## src/rtl/fractal_sync_pkg.sv

```systemverilog
// Shared types for the fractal synchronization tree root: request/response
// structs, the pending-barrier table entry and the error-cause enum.
package fractal_sync_pkg;

    localparam int AGGREGATE_WIDTH = 1;
    localparam int ID_WIDTH        = 5;
    localparam int SRC_WIDTH       = 2;
    localparam int N_PORTS         = 2;

    typedef struct packed {
        logic                       sync;
        logic [AGGREGATE_WIDTH-1:0] aggr;
        logic [ID_WIDTH-1:0]        id_req;
        logic [SRC_WIDTH-1:0]       src;
    } fsync_req_t;

    typedef struct packed {
        logic                 wake;
        logic [SRC_WIDTH-1:0] dst;
        logic                 error;
    } fsync_rsp_t;

    // One pending root barrier: which ports have arrived and their sources
    typedef struct packed {
        logic                              valid;
        logic [ID_WIDTH-1:0]               id;
        logic [N_PORTS-1:0]                arrived;
        logic [N_PORTS-1:0][SRC_WIDTH-1:0] src;
    } table_entry_t;

    typedef enum logic [1:0] {
        ERR_NONE,
        ERR_AGGR,
        ERR_DUP,
        ERR_FULL
    } err_cause_e;

endpackage

```

## src/rtl/fractal_sync_root_table.sv

```systemverilog
// Pending-barrier table of the root responder: merges same-ID requests,
// looks them up in a small CAM, allocates/completes entries and produces up
// to two response pushes per port per cycle (error first, then completions).
module fractal_sync_root_table
    import fractal_sync_pkg::*;
#(
    parameter int N_ENTRIES = 4
) (
    input  logic               clk_i,
    input  logic               rst_ni,
    input  fsync_req_t         req_i [N_PORTS],
    output logic [N_PORTS-1:0] push0_valid,
    output fsync_rsp_t         push0_data [N_PORTS],
    output logic [N_PORTS-1:0] push1_valid,
    output fsync_rsp_t         push1_data [N_PORTS],
    output logic               busy_o
);

    localparam int IDX_W = (N_ENTRIES > 1) ? $clog2(N_ENTRIES) : 1;
    localparam logic [AGGREGATE_WIDTH-1:0] AGGR_ROOT = AGGREGATE_WIDTH'(1);

    table_entry_t          tbl_reg  [N_ENTRIES];
    table_entry_t          tbl_next [N_ENTRIES];
    err_cause_e            cause    [N_PORTS];
    logic                  merge_all;
    logic                  merge_hit;
    logic                  direct_cmp;
    logic                  push_lost;
    logic                  found;
    logic [IDX_W-1:0]      idx;
    fsync_rsp_t            rsp;

    // Classify every request, update the table and collect response pushes
    always_comb begin
        for (int e = 0; e < N_ENTRIES; e++) tbl_next[e] = tbl_reg[e];
        for (int p = 0; p < N_PORTS; p++) begin
            cause[p]      = ERR_NONE;
            push0_data[p] = '0;
            push1_data[p] = '0;
        end
        push0_valid = '0;
        push1_valid = '0;
        push_lost   = 1'b0;
        found       = 1'b0;
        idx         = '0;
        rsp         = '0;

        // All ports asking for the same unknown ID complete without a table entry
        merge_all = 1'b1;
        for (int p = 0; p < N_PORTS; p++) begin
            if (!req_i[p].sync || req_i[p].aggr != AGGR_ROOT ||
                req_i[p].id_req != req_i[0].id_req) merge_all = 1'b0;
        end
        merge_hit = 1'b0;
        for (int e = 0; e < N_ENTRIES; e++) begin
            if (tbl_reg[e].valid && tbl_reg[e].id == req_i[0].id_req) merge_hit = 1'b1;
        end
        direct_cmp = merge_all && !merge_hit;

        // Ports are walked in index order against the evolving table, so a
        // higher port with the same ID merges into the entry a lower port just
        // allocated. Entries freed this cycle stay occupied until the edge.
        for (int p = 0; p < N_PORTS; p++) begin
            if (req_i[p].sync) begin
                if (req_i[p].aggr != AGGR_ROOT) begin
                    cause[p] = ERR_AGGR;
                end else if (!direct_cmp) begin
                    found = 1'b0;
                    idx   = '0;
                    for (int e = 0; e < N_ENTRIES; e++) begin
                        if (!found && tbl_next[e].valid && tbl_next[e].id == req_i[p].id_req) begin
                            found = 1'b1;
                            idx   = IDX_W'(e);
                        end
                    end
                    if (found) begin
                        if (tbl_next[idx].arrived[p]) begin
                            cause[p] = ERR_DUP;
                        end else begin
                            tbl_next[idx].arrived[p] = 1'b1;
                            tbl_next[idx].src[p]     = req_i[p].src;
                        end
                    end else begin
                        for (int e = 0; e < N_ENTRIES; e++) begin
                            if (!found && !tbl_next[e].valid) begin
                                found = 1'b1;
                                idx   = IDX_W'(e);
                            end
                        end
                        if (found) begin
                            tbl_next[idx]            = '0;
                            tbl_next[idx].valid      = 1'b1;
                            tbl_next[idx].id         = req_i[p].id_req;
                            tbl_next[idx].arrived[p] = 1'b1;
                            tbl_next[idx].src[p]     = req_i[p].src;
                        end else begin
                            cause[p] = ERR_FULL;
                        end
                    end
                end
            end
        end

        // Errors always occupy the first push slot of their port
        for (int p = 0; p < N_PORTS; p++) begin
            if (cause[p] != ERR_NONE) begin
                push0_valid[p] = 1'b1;
                push0_data[p]  = '{wake: 1'b1, dst: req_i[p].src, error: 1'b1};
            end
        end

        // Barrier completed entirely within this cycle
        if (direct_cmp) begin
            for (int p = 0; p < N_PORTS; p++) begin
                rsp = '{wake: 1'b1, dst: req_i[p].src, error: 1'b0};
                if (!push0_valid[p]) begin
                    push0_valid[p] = 1'b1;
                    push0_data[p]  = rsp;
                end else if (!push1_valid[p]) begin
                    push1_valid[p] = 1'b1;
                    push1_data[p]  = rsp;
                end else begin
                    push_lost = 1'b1;
                end
            end
        end

        // Completed table entries wake every port and are freed at this edge
        for (int e = 0; e < N_ENTRIES; e++) begin
            if (tbl_next[e].valid && (&tbl_next[e].arrived)) begin
                for (int p = 0; p < N_PORTS; p++) begin
                    rsp = '{wake: 1'b1, dst: tbl_next[e].src[p], error: 1'b0};
                    if (!push0_valid[p]) begin
                        push0_valid[p] = 1'b1;
                        push0_data[p]  = rsp;
                    end else if (!push1_valid[p]) begin
                        push1_valid[p] = 1'b1;
                        push1_data[p]  = rsp;
                    end else begin
                        push_lost = 1'b1;
                    end
                end
                tbl_next[e] = '0;
            end
        end
    end

    // Table state register
    always_ff @(posedge clk_i or negedge rst_ni) begin
        if (!rst_ni) begin
            for (int e = 0; e < N_ENTRIES; e++) tbl_reg[e] <= '0;
        end else begin
            for (int e = 0; e < N_ENTRIES; e++) tbl_reg[e] <= tbl_next[e];
        end
    end

    // Busy whenever any barrier is pending
    always_comb begin
        busy_o = 1'b0;
        for (int e = 0; e < N_ENTRIES; e++) busy_o = busy_o | tbl_reg[e].valid;
    end

    // One request per port per cycle bounds the pushes per port to two
    assert property (@(posedge clk_i) disable iff (!rst_ni) !push_lost);

    for (genvar gi = 0; gi < N_PORTS; gi++) begin : g_cov
        cover property (@(posedge clk_i) disable iff (!rst_ni) cause[gi] == ERR_AGGR);
        cover property (@(posedge clk_i) disable iff (!rst_ni) cause[gi] == ERR_DUP);
        cover property (@(posedge clk_i) disable iff (!rst_ni) cause[gi] == ERR_FULL);
    end

endmodule

```

## src/rtl/fractal_sync_root.sv

```systemverilog
// Root responder of the fractal synchronization tree. Terminates the top
// node's request ports and returns one wake/error response per request
// through a 2-write/1-read FIFO per port feeding a registered output.
module fractal_sync_root
    import fractal_sync_pkg::*;
#(
    parameter int N_ENTRIES      = 4,
    parameter int RSP_FIFO_DEPTH = N_ENTRIES + 1
) (
    input  logic       clk_i,
    input  logic       rst_ni,
    input  fsync_req_t req_i [N_PORTS],
    output fsync_rsp_t rsp_o [N_PORTS],
    output logic       busy_o,
    output logic       overflow_o
);

    localparam int PTR_W = (RSP_FIFO_DEPTH > 1) ? $clog2(RSP_FIFO_DEPTH) : 1;
    localparam int CNT_W = $clog2(RSP_FIFO_DEPTH + 1);

    logic [N_PORTS-1:0] push0_valid;
    logic [N_PORTS-1:0] push1_valid;
    fsync_rsp_t         push0_data [N_PORTS];
    fsync_rsp_t         push1_data [N_PORTS];
    logic [N_PORTS-1:0] drop_vec;

    function automatic logic [PTR_W-1:0] ptr_inc(input logic [PTR_W-1:0] ptr);
        return (ptr == PTR_W'(RSP_FIFO_DEPTH - 1)) ? '0 : ptr + 1'b1;
    endfunction

    fractal_sync_root_table #(
        .N_ENTRIES (N_ENTRIES)
    ) u_table (
        .clk_i       (clk_i),
        .rst_ni      (rst_ni),
        .req_i       (req_i),
        .push0_valid (push0_valid),
        .push0_data  (push0_data),
        .push1_valid (push1_valid),
        .push1_data  (push1_data),
        .busy_o      (busy_o)
    );

    for (genvar gi = 0; gi < N_PORTS; gi++) begin : g_port
        fsync_rsp_t       mem [RSP_FIFO_DEPTH];
        logic [PTR_W-1:0] rd_ptr_reg;
        logic [PTR_W-1:0] wr_ptr_reg;
        logic [CNT_W-1:0] cnt_reg;
        fsync_rsp_t       rsp_reg;
        logic             pop;
        logic             bypass;
        logic             wr_a_valid;
        logic             wr_b_valid;
        logic             wr_a_ok;
        logic             wr_b_ok;
        logic             drop;
        fsync_rsp_t       wr_a_data;
        fsync_rsp_t       wr_b_data;
        int               free_slots;

        // Decide pop/bypass and which pushes land in storage this cycle;
        // with an empty FIFO the first push goes straight to the output
        always_comb begin
            pop    = (cnt_reg != '0);
            bypass = !pop && push0_valid[gi];
            if (bypass) begin
                wr_a_valid = push1_valid[gi];
                wr_a_data  = push1_data[gi];
                wr_b_valid = 1'b0;
                wr_b_data  = '0;
            end else begin
                wr_a_valid = push0_valid[gi];
                wr_a_data  = push0_data[gi];
                wr_b_valid = push1_valid[gi];
                wr_b_data  = push1_data[gi];
            end
            free_slots = RSP_FIFO_DEPTH - int'(cnt_reg) + (pop ? 1 : 0);
            wr_a_ok    = wr_a_valid && (free_slots >= 1);
            wr_b_ok    = wr_b_valid && (free_slots >= 2);
            drop       = (wr_a_valid && !wr_a_ok) || (wr_b_valid && !wr_b_ok);
        end

        // Output register, pointers and occupancy; wake drops when idle
        always_ff @(posedge clk_i or negedge rst_ni) begin
            if (!rst_ni) begin
                rd_ptr_reg <= '0;
                wr_ptr_reg <= '0;
                cnt_reg    <= '0;
                rsp_reg    <= '0;
            end else begin
                if (pop) begin
                    rsp_reg    <= mem[rd_ptr_reg];
                    rd_ptr_reg <= ptr_inc(rd_ptr_reg);
                end else if (bypass) begin
                    rsp_reg <= push0_data[gi];
                end else begin
                    rsp_reg.wake <= 1'b0;
                end
                if (wr_a_ok && wr_b_ok) begin
                    wr_ptr_reg <= ptr_inc(ptr_inc(wr_ptr_reg));
                end else if (wr_a_ok) begin
                    wr_ptr_reg <= ptr_inc(wr_ptr_reg);
                end
                cnt_reg <= cnt_reg - CNT_W'(pop) + CNT_W'(wr_a_ok) + CNT_W'(wr_b_ok);
            end
        end

        // FIFO storage, written in push order (error before completion)
        always_ff @(posedge clk_i) begin
            if (wr_a_ok) mem[wr_ptr_reg] <= wr_a_data;
            if (wr_b_ok) mem[ptr_inc(wr_ptr_reg)] <= wr_b_data;
        end

        assign rsp_o[gi]    = rsp_reg;
        assign drop_vec[gi] = drop;
    end

    // Sticky overflow flag for undersized FIFO configurations
    always_ff @(posedge clk_i or negedge rst_ni) begin
        if (!rst_ni) begin
            overflow_o <= 1'b0;
        end else if (|drop_vec) begin
            overflow_o <= 1'b1;
        end
    end

    assert property (@(posedge clk_i) disable iff (!rst_ni) !overflow_o);

endmodule
```

## config.mk

```make
export PLATFORM = asap7
export DESIGN_NAME = fractal_sync_root
export DESIGN_NICKNAME = d
export VERILOG_FILES = /design/src/rtl/fractal_sync_pkg.sv /design/src/rtl/fractal_sync_root_table.sv /design/src/rtl/fractal_sync_root.sv
export SDC_FILE = /design/constraint.sdc
export NUM_CORES = 1
export LEC_CHECK = 0
export ABC_AREA = 0
export BUFFER_PORTS_ARGS = -buffer_cell BUFx2_ASAP7_75t_R
export CAP_MARGIN = 20
export CORE_UTILIZATION = 68
export CORNER = TC
export DETAILED_ROUTE_END_ITERATION = 10
export GPL_TIMING_DRIVEN = 0
export MAX_ROUTING_LAYER = M5
export PLACE_DENSITY = 0.88
export SETUP_SLACK_MARGIN = 30.0
export SLEW_MARGIN = 10
export SYNTH_ARGS = -nofsm -noshare
export SYNTH_HDL_FRONTEND = slang
export SYNTH_SLANG_ARGS = --single-unit
```

## constraint.sdc

```tcl
# times in ps, capacitances in fF
create_clock -name clk_i -period 1720 [get_ports clk_i]
set_input_delay 172 -clock clk_i [delete_from_list [all_inputs] [get_ports clk_i]]
set_output_delay 172 -clock clk_i [all_outputs]
set_load 2 [all_outputs]
```

# [Yosys cells after proc, flatten, opt, wreduce, memory -nomap -nowiden]
# Memory sizes are Yosys's and may differ from the RTL's.
# Index checks and enable logic that the tools add are counted.
[totals] regBits=75 ram_bits=40 input_bits=20 output_inout_bits=10 elab_cells=461 memories=2
[memory_table] memory="g_port[0].mem" depth=5 width=4 read_ports=1 rd_ports_with_merged_regs=0 wr=2 line_no="fractal_sync_root.sv:45" text="fsync_rsp_t mem [RSP_FIFO_DEPTH];"
[memory_table] memory="g_port[1].mem" depth=5 width=4 read_ports=1 rd_ports_with_merged_regs=0 wr=2 line_no="fractal_sync_root.sv:45"
[op_classes] addsub=16 magnitude_cmp=12 n_eq_ne=15 mux=275 bitwise_logic=13 n_reduce_logical=95
[op_table] operator="$bwmux 48" n=12
[op_table] operator="$mux 48" n=12
[op_table] operator="$demux 12 s2" n=14
[op_table] operator="$mux 4" n=38
[op_table] operator="$mux 1" n=107
[op_table] operator="$mux 2" n=50
[op_table] operator="$and 48x48->48" n=2
[op_table] operator="$mux 12" n=8
[op_table] operator="$not 48->48" n=2
[op_table] operator="$mux 8" n=10
[op_table] operator="$bmux 12 s2" n=2
[op_table] operator="$logic_and 1x1->1" n=46
[op_table] operator="$eq 5x5->1" n=8
[op_table] operator="$mux 3" n=12
[op_table] operator="$logic_not 1->1" n=31
[op_table] operator="$mux 6" n=4
[op_table] operator="$mux 11" n=2
[op_table] operator="$mux 5" n=4
[op_table] operator="$add 3x1->3 const B" n=6
[op_table] operator="$eq 3x3->1 const B" n=6
[op_table] operator="$add 3x1->3" n=4
[op_table] operator="$ge 3x3->1 const B" n=4
[op_table] operator="$lt 3x1->1 const B" n=4
[op_table] operator="$not 2->3" n=4
[op_table] operator="other kinds (13)" n=34

# [Logic depth before layout (Yosys ltp)]
# Gate-level depths: netlist of the first run.
[depth] depth_word=162 mapped_depth=22 ltp_nobuf=18

# [By module]
# From an unflattened synthesis of the first run, not the netlist that was laid out.
[unflattened] cells_unflattened=1131 area_unflattened_um2=141.893
[modules_own_cells] module="fractal_sync_root_table" instances=1 cells_each=629 area_per_inst_um2=78.572 seq_area_each_um2=18.196
[modules_own_cells] module="fractal_sync_root" instances=1 cells_each=502 area_per_inst_um2=63.321 seq_area_each_um2=21.899

# [Least setup slack after synthesis of the first run]
# Ideal clock, no wire load.
[synth_timing] path_type="input to register" startpoint="input req_i[13] in the netlist's numbering" endpoint="register g_port[1].cnt_reg[2]" setup_ps=19.0 arrival_time_ps=820.9 required_ps=1701.0 setup_slack_ps=880.1 cell_stages=21 path_buffers=3 path_cell_list="BUFx4f XNOR2x2 OR4x1 OR3x1 AND5x1 BUFx4f NAND2x1 OA211x2 AND5x2 AO22x2 OA21x2 OA211x2 AO21x1 BUFx3 AND3x1 OA21x2 OR3x1 AO32x1 NAND2x1 FAx1 MAJx2"
[synth_between] elab_chain_len=155 elab_cells_between_ends=270 classes_between="add/sub (2); order compare (8); eq/ne (9); mux (181); bitwise (8); reduce/logical (62)"
[synth_lines] element="from (decl)" line_no="fractal_sync_root.sv:12" text="input fsync_req_t req_i [N_PORTS],"
[synth_lines] element="$eq 5x5->1" line_no="fractal_sync_root_table.sv:56, fractal_sync_root_table.sv:71"
[synth_lines] element="$logic_and 1x1->1" line_no="fractal_sync_root_table.sv:56, fractal_sync_root_table.sv:71"
[synth_lines] element="$mux 1" line_no="fractal_sync_root_table.sv:56, fractal_sync_root_table.sv:71"
[synth_lines] element="$mux 1" line_no="fractal_sync_root_table.sv:67" text="end else if (!direct_cmp) begin"
[synth_lines] element="$mux 1" line_no="fractal_sync_root_table.sv:65" text="if (req_i[p].aggr != AGGR_ROOT) begin"
[synth_lines] element="$mux 1" line_no="fractal_sync_root_table.sv:64" text="if (req_i[p].sync) begin"
[synth_lines] element="$logic_not 1->1" line_no="fractal_sync_root_table.sv:71" text="if (!found && tbl_next[e].valid && tbl_next[e].id == req_i[p].id_req) begin"
[synth_lines] element="$logic_and 1x1->1 (2 in a row)" line_no="fractal_sync_root_table.sv:71"
[synth_lines] element="(+138 left out)"
[synth_lines] element="$mux 1" line_no="fractal_sync_root_table.sv:133" text="if (!push0_valid[p]) begin"
[synth_lines] element="$mux 2" line_no="fractal_sync_root_table.sv:130" text="if (tbl_next[e].valid && (&tbl_next[e].arrived)) begin"
[synth_lines] element="$mux 1" line_no="fractal_sync_root_table.sv:133"
[synth_lines] element="$mux 2" line_no="fractal_sync_root_table.sv:130"
[synth_lines] element="$mux 1" line_no="fractal_sync_root.sv:66" text="if (bypass) begin"
[synth_lines] element="$logic_and 1x1->1" line_no="fractal_sync_root.sv:78" text="wr_a_ok = wr_a_valid && (free_slots >= 1);"
[synth_lines] element="$add 3x1->3" line_no="fractal_sync_root.sv:104" text="cnt_reg <= cnt_reg - CNT_W'(pop) + CNT_W'(wr_a_ok) + CNT_W'(wr_b_ok);"
[synth_lines] element="$add 3x1->3 *" line_no="fractal_sync_root.sv:104"
[synth_lines] element="to (signal assigned)" line_no="fractal_sync_root.sv:104"
[synth_lines] element="to (decl)" line_no="fractal_sync_root.sv:48" text="logic [CNT_W-1:0] cnt_reg;"
# Mark *: on every way between the ends. The rest lies on a longest branch, timed or not. The select of a mux whose other input is x is not followed.
# A chain may end at the register's enable or synchronous reset.

# [Worst setup path after layout of the first run]
[layout_timing] startpoint="input req_i[11] in the netlist's numbering" endpoint="register g_port[1].cnt_reg[1]"
# The elaborated chain is that of the path after synthesis.

==> key figures, run 1 <==
Clock tree
  • CTS sink count: 115
  • CTS tree: built
  • Reg clk slew, reported paths: 15 ps
  • Post-CTS setup buffers: 0
  • Worst skew pair latency: about 86 ps
  • Post-CTS Resized: 0
  • Max H-tree Level: 4
  • Root Driver: BUFx4
  • Post-CTS Hold Buffers: 0
  • Max Root-Sink Buffers: 2
  • Total clock buffers created by CTS: 17

Pwr
  • P_leak: 118 nW
  • Maximum VDD drop: approximately 1.2 mV
  • PD cells: 3970 nW/µm²
  • Internal power: ~0.36 mW
  • Switch share: 0.401
  • Comb pwr share: 0.586
  • Flop pwr share: 0.258
  • NetSw: roughly 0.24 mW
  • Clock Power Share: 0.156

Synthesis
  • Top post-synthesis cells by count: AND2x2 (110), INVx1 (107), AO21x1 (91), NAND2x1 (83), DFFASRHQNx1 (75)
  • Synth warn: 1
  • Synth top area cells: DFFASRHQNx1 (21%), DFFHQNx1 (8.6%), AND2x2 (7.1%), OA211x2 (6.0%), AO21x1 (5.8%)
  • Most common cell in the netlist: AND2x2
  • Compound-Gate Fraction of Synth Area: 0.305
  • Avg Cell Area, Syn: around 0.13 µm²
  • Async set or reset register ratio after synthesis: 0.652
  • Mapped cell area: roughly 140 µm²
  • Synth unique cells: between 40 and 50
  • XOR/XNOR Fraction of Synth Area: 0.0341
  • Sequential area share after synthesis: 0.294
  • Adder-cell share of the synthesized area: 0.00588
  • Most used flip-flop cell after synthesis: DFFASRHQNx1
  • Dominant cell type by area after synthesis: DFFASRHQNx1
  • Post-synthesis simple-gate area fraction: 0.291
  • Yosys top cell area share: 0.209
  • Largest family of logic cells by synthesized area: compound AO/OA/AOI/OAI gates
  • Number of synthesized register bits: roughly 120
  • Mapped Cells: approximately 1.1k

Routing
  • Initial DRT Pass Iterations: 4
  • Routed Antenna Nets: 0
  • Vias per cell: slightly above 8
  • DRC viols: 0
  • Initial DRC count: between 300 and 400
  • Final wirelength: 3100 µm
  • Via count: 11.0k
  • Wire length per cell: 2.34 µm

Cells and area
  • Post-layout util: 0.761
  • ANT cells: 0
  • Max FFs per register: 48
  • Layout area overhead: 10.5%
  • Nets: approximately 1.2k
  • Share of layout cells above drive strength 1: 0.345
  • Fin cells: around 1.3k

Timing
  • Max Freq: about 1200 MHz
  • Tightest Pin Transition: 82.7 ps
  • Unrepaired setup endpoints after global routing: false
  • Slew Limit Fails: 0
  • Setup TNS: 0 ps
  • Setup skew after layout: between 5 and 6 ps
  • Post-layout min period: approximately 870 ps
  • Final hold violations: 0
  • Final setup fails: 0
  • Crit share post-route: 0.504
  • Slew margin rel.: 0.742

Worst setup path
  • Worst-path fanout max: 10
  • Cell Chain, Critical Path: BUFx2 > BUFx6f > XNOR2x2 > OR4x1 > OR3x1 > AND5x1 > BUFx4f > NAND2x1 > OA211x2 > AND5x2 > AOI22x1 > AND2x2 > AND4x2 > OR4x1 > BUFx3 > OA21x2 > OA21x2 > OR3x1 > AO32x1 > NAND2x1 > FAx1
  • Critical Path RT: 1774 ps
  • CP startpoint kind: input pin
  • Critical-path top delay cell: OR4x1
  • Critical path's largest stage delay: 53 ps
  • Critical path class: input pin to flop
  • Critical Path AT: around 920 ps
  • CP endpoint kind: flop

Floorplan
  • Row cnt: 52
  • Die width: ~16 µm
  • Initial cell density of the core: 0.689
  • Die height: between 15 and 20 µm
  • Die area: between 200 and 300 µm²
  • Io pins: 30
  • CORE AREA: around 200 µm²

Status
  • Outcome: complete, no violations

Placed design
  • HPWL after DPL: roughly 2400 µm
  • Port buffer count: 24
  • Placer congestion estimate: around 0.70
  • Placed Cells: roughly 1.3k

GRT
  • Total track usage: 0.186
  • Grt ovf: 0
  • Pin count of the biggest net entering global routing: 29
  • Vias in the first global route: 9737
  • First-pass GRT wire length: 4860 µm

Flow run
  • Maxcap violations: 0

Hold path
  • Hold Path Class: flop to flop
## routing by layer
layer	routed length, µm	GRT usage	up-vias
M1	-	-	4097
M2	1020	0.306	6000
M3	1700	0.326	798
M4	310	0.0255	67
M5	70	0.0298	0
M6	0	-	0
M7	0	-	-
## layout make-up
type                            count  area, µm²
Timing Repair Buffer               26       2.41
Tap cell                          104       3.03
Clock buffer                       20       4.13
Clock inverter                     12       1.55
Inverter                          107       4.68
Buffer                             57       4.80
Tie cell                           75       3.28
Multi-Input combinational cell    808       86.7
Fill cell                        1055       47.2
Sequential cell                   115       40.1
## critical path, delay by kind of cell
kind,cells,cell delay [ps]
fa+ha+maj,1,44
buf+inv,4,104
simple gates,10,391
compound gates,5,161
xor+xnor,1,37
## final timing paths
path | startpoint | to | slack [ps] | cells past startpoint
setup / recovery | req_i[11] | g_port[1].cnt_reg[1]$_DFF_PN0_ | 853 | 21
hold / removal | g_port[1].mem[1][3]$_DFFE_PP_ | g_port[1].mem[1][3]$_DFFE_PP_ | 50 | 1
setup reg to reg | u_table.tbl_reg[23]$_DFF_PN0_ | g_port[1].cnt_reg[1]$_DFF_PN0_ | 896 | 20
hold reg to reg | g_port[1].mem[1][3]$_DFFE_PP_ | g_port[1].mem[1][3]$_DFFE_PP_ | 50 | 1
max in group asynchronous | rst_ni | u_table.tbl_reg[37]$_DFF_PN0_ | 1521 | 3
min in group asynchronous | rst_ni | g_port[1].rd_ptr_reg[1]$_DFFE_PN0P_ | 89 | 1
## through the flow
step	hold WS, ps	power, mW	worst slack, ps	area, µm²
floorplan	48.6	0.461	880	140
global placement	50.2	0.496	794	144
detailed placement	50.4	0.501	792	145
CTS	50.6	0.594	868	151
global route	53.3	0.615	843	151
finish	50.4	0.598	853	151
## layout by cell type (no fill, tap or decap), types with 9 or more instances in the layout
cell type / instances
AND2x2: 110
INVx1: 107
AO21x1: 91
NAND2x1: 83
DFFASRHQNx1: 75
TIEHIx1: 75
AND3x1: 71
OA211x2: 70
BUFx2: 66
OR3x1: 44
DFFHQNx1: 40
OA21x2: 38
NOR2x1: 36
AO221x1: 34
AOI21x1: 25
OAI21x1: 20
OR4x1: 19
OR2x2: 19
XNOR2x2: 17
AND4x1: 17
BUFx10: 17
XOR2x2: 12
AOI211x1: 11
AOI22x1: 10
AO32x1: 9
## power groups by stage
stage | Combinational (mW) | Sequential, mW | Clock (mW)
after global routing | 0.363 | 0.156 | 0.0960
after detailed placement | 0.345 | 0.156 | 0
after floorplan | 0.308 | 0.152 | 0
final | 0.350 | 0.155 | 0.0931
after CTS | 0.347 | 0.154 | 0.0928
after global placement | 0.341 | 0.156 | 0
## cells by family (layout without fill, tap and decap cells)
logic type,Yosys count,after routing
AO/OA/AOI/OAI,347,347
flip-flops,115,115
XOR/XNOR,29,29
adder cells (fa/ha/maj),5,5
AND/OR/NAND/NOR,427,427
other,1,75
buffers and inverters,164,222
(Power assumes the default switching activity.)
==> run 2: changes to the inputs <==
- CORE_UTILIZATION: 68 -> 63
- PLACE_DENSITY: 0.88 -> 0.83
- clock period: 1720 -> 905 ps (I/O delays scaled with it)
==> key figures, run 2 (synthesized netlist as in run 1, its figures left out) <==
Routing
  • Initial DRT Pass Iterations: 4
  • Final wirelength: ~3100 µm
  • Vias per cell: approximately 8.2
  • Routed Antenna Nets: 0
  • Initial DRC count: 316
  • Via count: between 10k and 15k
  • DRC viols: 0
  • Wire length per cell: approximately 2.4 µm

GRT
  • Grt ovf: 0
  • Pin count of the biggest net entering global routing: 40
  • Vias in the first global route: ~9.8k
  • First-pass GRT wire length: ~4900 µm
  • Total track usage: 0.177

Timing
  • Setup skew after layout: approximately 5.7 ps
  • Final setup fails: 0
  • Post-route setup slack: 83.5 ps
  • Final hold violations: 0
  • Max Freq: between 1000 and 1500 MHz
  • Unrepaired setup endpoints after global routing: false
  • Slew Limit Fails: 0
  • Hold slack: ~7.8 ps
  • Crit share post-route: 0.908
  • Slew margin rel.: 0.739
  • Setup TNS: 0 ps
  • Post-layout min period: 822 ps
  • Tightest Pin Transition: 83.6 ps

Placed design
  • Placed cell area: between 100 and 150 µm²
  • Port buffer count: 24
  • Placement Setup Slack: roughly 57 ps
  • HPWL after DPL: between 2000 and 2500 µm
  • Placed Cells: about 1.3k
  • Placer congestion estimate: around 0.68

Worst setup path
  • Critical path's largest stage delay: 84 ps
  • CP endpoint kind: flop
  • Critical Path AT: just under 900 ps
  • Worst-path fanout max: 10
  • CP startpoint kind: flop
  • Critical path class: flop to flop
  • Critical-path top delay cell: DFFASRHQNx1
  • Critical Path RT: 964 ps
  • Cell Chain, Critical Path: INVx1 > AND2x2 > AO22x2 > OR5x1 > BUFx3 > BUFx4f > NAND2x1 > AO21x1 > AND5x1 > AOI22x1 > AND2x2 > AND4x2 > OR4x1 > BUFx3 > OA21x2 > OA21x2 > OR3x1 > AO32x1 > NAND2x1 > FAx1

Cells and area
  • Post-layout util: 0.709
  • Most frequent cells in the layout: AND2x2 (110), INVx1 (107), AO21x1 (91)
  • Fin cells: 1329
  • Max FFs per register: 48
  • Share of layout cells above drive strength 1: 0.346
  • FILL cells: about 1.1k
  • Commonest non-fill, non-tap cell in the layout: AND2x2
  • ANT cells: 0
  • Nets: approximately 1.2k
  • Post-Layout Inst Area: between 150 and 200 µm²
  • Layout area overhead: 10.9%

Hold path
  • Hold Path Class: input pin to asynchronous set/reset pin

Floorplan
  • CORE AREA: around 210 µm²
  • Io pins: 30
  • Die height: 16.7 µm
  • Die area: between 200 and 300 µm²
  • Row cnt: 54
  • Die width: 16.7 µm
  • Initial cell density of the core: 0.639

Clock tree
  • Reg clk slew, reported paths: between 15 and 20 ps
  • CTS tree: built
  • Total clock buffers created by CTS: 17
  • Worst skew pair latency: 86 ps
  • Max H-tree Level: 4
  • Max Root-Sink Buffers: 2
  • Root Driver: BUFx4
  • CTS sink count: ~120

Status
  • Outcome: complete, no violations

Pwr
  • PD cells: around 7500 nW/µm²
  • Total Power: 1.14 mW
  • Maximum VDD drop: about 2.3 mV
  • P_leak: 118 nW

Flow run
  • Maxcap violations: 0
run 2: cell types whose count changed in the layout (fill, tap and decap cells not counted), sizes merged:
cell / change
INV: -1
BUF: +2
run 2: timing repair:
action	4_1_cts	5_1_grt
gates resized for setup	0	0
hold buffers	1	0
endpoints found under the hold margin	1	0
setup buffers	0	0
run 2: worst max-delay path: cells and delay by family (launching register included):
kind / cells / cell delay, ps
simple gates: 9 / 348
compound gates: 6 / 186
flops: 1 / 84
buf+inv: 4 / 123
fa+ha+maj: 1 / 42
run 2: report_power, final:
| part | internal, mW | total [mW] | switching [mW] | leakage (nW) |
|---|---|---|---|---|
| combinational | 0.330 | 0.664 | 0.334 | 88.8 |
| clock | 0.105 | 0.181 | 0.0753 | 7.74 |
| sequential | 0.250 | 0.294 | 0.0436 | 21.8 |
| total | 0.685 | 1.14 | 0.453 | 118 |
run 2: layout make-up:
type | count | area [µm²] | area share
timing repair buffer | 27 | 2.71 | 0.0179
clock buffer | 21 | 4.29 | 0.0283
multi-input combinational | 808 | 86.7 | 0.574
inverter | 107 | 4.68 | 0.0310
tap | 108 | 3.15 | 0.0208
clock inverter | 11 | 1.49 | 0.00984
buffer | 57 | 4.80 | 0.0317
sequential | 115 | 40.1 | 0.265
tie | 75 | 3.28 | 0.0217
run 2: final timing paths:
check	start	endpoint	slack, ps	cells after the start
hold / removal	rst_ni	g_port[1].rd_ptr_reg[1]$_DFFE_PN0P_	8	2
setup reg to reg	u_table.tbl_reg[23]$_DFF_PN0_	g_port[1].cnt_reg[1]$_DFF_PN0_	83	20
setup / recovery	u_table.tbl_reg[23]$_DFF_PN0_	g_port[1].cnt_reg[1]$_DFF_PN0_	83	20
hold reg to reg	g_port[1].mem[1][3]$_DFFE_PP_	g_port[1].mem[1][3]$_DFFE_PP_	51	1
max in group asynchronous	rst_ni	u_table.tbl_reg[25]$_DFF_PN0_	790	4
min in group clk_i	g_port[1].mem[1][3]$_DFFE_PP_	g_port[1].mem[1][3]$_DFFE_PP_	51	1
run 2: layer usage:
| layer | track usage | up-vias | routed length [µm] |
|---|---|---|---|
| M1 | - | 4099 | - |
| M2 | 0.300 | 5995 | 1080 |
| M3 | 0.308 | 701 | 1700 |
| M4 | 0.0214 | 56 | 296 |
| M5 | 0.0252 | 0 | 54 |
| M6 | - | 0 | 0 |
| M7 | - | - | 0 |
==> run 3: changes to the inputs <==
- CORE_UTILIZATION: 63 -> 58
- CTS_BUF_LIST: unset -> BUFx8_ASAP7_75t_R
- PLACE_DENSITY: 0.83 -> 0.8
- clock period: 905 -> 660 ps (I/O delays scaled with it)
==> key figures, run 3 (synthesized netlist as in run 1, its figures left out) <==
Status
  • Outcome: finished, violations left
  • Failing checks: negative setup slack

Floorplan
  • Initial cell density of the core: 0.590
  • Die height: approximately 17 µm
  • Row cnt: 56
  • Die area: ~300 µm²
  • Die width: approximately 17 µm
  • Io pins: 30
  • CORE AREA: 231 µm²

Pwr
  • Switch share: 0.397
  • Flop pwr share: 0.243
  • Comb pwr share: 0.638
  • P_leak: ~140 nW
  • Maximum VDD drop: 3.73 mV
  • NetSw: between 0.6 and 0.7 mW
  • Clock Power Share: 0.119
  • Internal power: ~0.99 mW
  • PD cells: roughly 10000 nW/µm²

Cells and area
  • Post-layout util: 0.697
  • Commonest non-fill, non-tap cell in the layout: INVx1
  • ANT cells: 0
  • Max FFs per register: between 40 and 50
  • FILL cells: 1202
  • Layout area overhead: 18.1%
  • Share of layout cells above drive strength 1: 0.409
  • Most frequent cells in the layout: INVx1 (108), AND2x2 (101), AO21x1 (85)
  • Nets: approximately 1.3k

Worst setup path
  • Critical path class: flop to flop
  • Critical Path AT: about 760 ps
  • Critical Path RT: about 700 ps
  • FF-to-FF Start: u_table.tbl_reg[6]$_DFF_PN0_
  • CP startpoint kind: flop
  • Worst reg2reg path depth: 19
  • Worst R2R Setup Slack: -64 ps
  • Reg-to-reg critical path endpoint: g_port[1].cnt_reg[1]$_DFF_PN0_
  • Worst-path fanout max: 6
  • CP endpoint kind: flop

Clock tree
  • Total clock buffers created by CTS: 17
  • CTS sink count: 115
  • Root Driver: BUFx8
  • Max Root-Sink Buffers: 2
  • Post-CTS Hold Buffers: 0
  • Reg clk slew, reported paths: around 17 ps
  • Max H-tree Level: 4
  • Worst skew pair latency: 65 ps
  • CTS tree: built

Routing
  • Vias per cell: about 8.2
  • M2 WL: around 1100 µm
  • WL M3: ~1800 µm
  • Initial DRC count: between 300 and 400
  • Wire length per cell: approximately 2.3 µm
  • Via count: approximately 12k
  • Initial DRT Pass Iterations: 4
  • DRC viols: 0
  • Final wirelength: ~3300 µm
  • Routed Antenna Nets: 0
  • M4 WL: approximately 310 µm

Timing
  • Post-route setup slack: -63.8 ps
  • Tightest Pin Transition: between 80 and 90 ps
  • Setup skew after layout: about 6.3 ps
  • Hold slack: 13.0 ps
  • Max Freq: 1380 MHz
  • Final hold violations: 0
  • Crit share post-route: 1.10
  • Unrepaired setup endpoints after global routing: true
  • Slew margin rel.: 0.744
  • Final setup fails: 58
  • Post-layout min period: around 720 ps
  • Slew Limit Fails: 0

Placed design
  • Placer congestion estimate: approximately 0.69
  • Port buffer count: 24
  • HPWL after DPL: 2430 µm

GRT
  • Pin count of the biggest net entering global routing: 40
  • First-pass GRT wire length: approximately 5100 µm
  • Vias in the first global route: 10.2k
  • Total track usage: 0.171
  • Grt ovf: 0

Flow run
  • Maxcap violations: 0

Hold path
  • Hold Path Class: input pin to asynchronous set/reset pin
==> run 3: area by class of cell <==
cell class                 instances  area, µm²  share of cell area
tap                              112       3.27              0.0203
tie                               75       3.28              0.0204
clock buffer                      18       3.15              0.0196
multi-input combinational        808       88.6               0.550
buffer                            57       5.96              0.0370
clock inverter                    14       1.12             0.00697
inverter                         107       4.68              0.0291
timing repair buffer             108       10.9              0.0674
sequential                       115       40.1               0.249
==> run 3: how the worst max path moves through the flow <==
stage                     slack (ps)                    startpoint                             end  cells past startpoint
after floorplan                  -55                     req_i[12]  g_port[1].cnt_reg[2]$_DFF_PN0_                     21
after global placement          -146                     req_i[11]  g_port[1].cnt_reg[2]$_DFF_PN0_                     22
after detailed placement        -149                     req_i[11]  g_port[1].cnt_reg[2]$_DFF_PN0_                     22
after CTS                        -60  u_table.tbl_reg[6]$_DFF_PN0_  g_port[1].cnt_reg[1]$_DFF_PN0_                     18
after global routing             -69  u_table.tbl_reg[6]$_DFF_PN0_  g_port[1].cnt_reg[1]$_DFF_PN0_                     19
final                            -64  u_table.tbl_reg[6]$_DFF_PN0_  g_port[1].cnt_reg[1]$_DFF_PN0_                     19
==> run 3: power by group through the flow <==
stage | combinational, mW | sequential [mW] | clock [mW]
after detailed placement | 0.916 | 0.408 | 0
after global routing | 1.08 | 0.403 | 0.202
final | 1.04 | 0.398 | 0.195
after CTS | 0.998 | 0.398 | 0.195
after global placement | 0.904 | 0.407 | 0
after floorplan | 0.818 | 0.398 | 0
==> run 3: repair_timing <==
item	4_1_cts	5_1_grt
setup endpoints to repair	81	63
endpoints found under the hold margin	0	0
setup buffers	58	21
gates resized for setup	38	16
gates cloned	3	0
pin swaps	67	35
==> run 3: metrics by stage <==
step | power [mW] | TNS, ps | setup slack (ps) | cells | area, µm²
3_3_place_gp | 1.31 | -6418 | -146 | 1298 | 146
5_1_grt | 1.68 | -3098 | -69.4 | 1414 | 161
4_1_cts | 1.59 | -2523 | -60.3 | 1393 | 158
2_1_floorplan | 1.22 | -1262 | -55.4 | 1162 | 141
6_report | 1.64 | -2750 | -63.8 | 1414 | 161
3_5_place_dp | 1.32 | -6501 | -149 | 1300 | 147
==> run 3: per-layer routing <==
| metal | track usage | vias up | share of wire |
|---|---|---|---|
| M1 | - | 4261 | - |
| M2 | 0.290 | 6345 | 0.34 |
| M3 | 0.295 | 836 | 0.54 |
| M4 | 0.0161 | 96 | 0.094 |
| M5 | 0.0309 | 0 | 0.024 |
| M6 | - | 0 | 0 |
| M7 | - | - | 0 |
==> run 3: critical path, stage by stage (launching register included) <==
cell         delay (ps)
DFFASRHQNx1          66
XOR2x2               33
AND4x1               20
AO22x2               32
OR5x1                71
BUFx6f               31
OA211x2              31
OR3x1                28
OA211x2              44
AO22x2               38
OA21x2               28
OA211x2              39
AO21x2               30
BUFx6f               20
AND3x4               26
OA21x2               19
OR3x2                39
AO32x1               38
NAND2x1              18
FAx1                 41
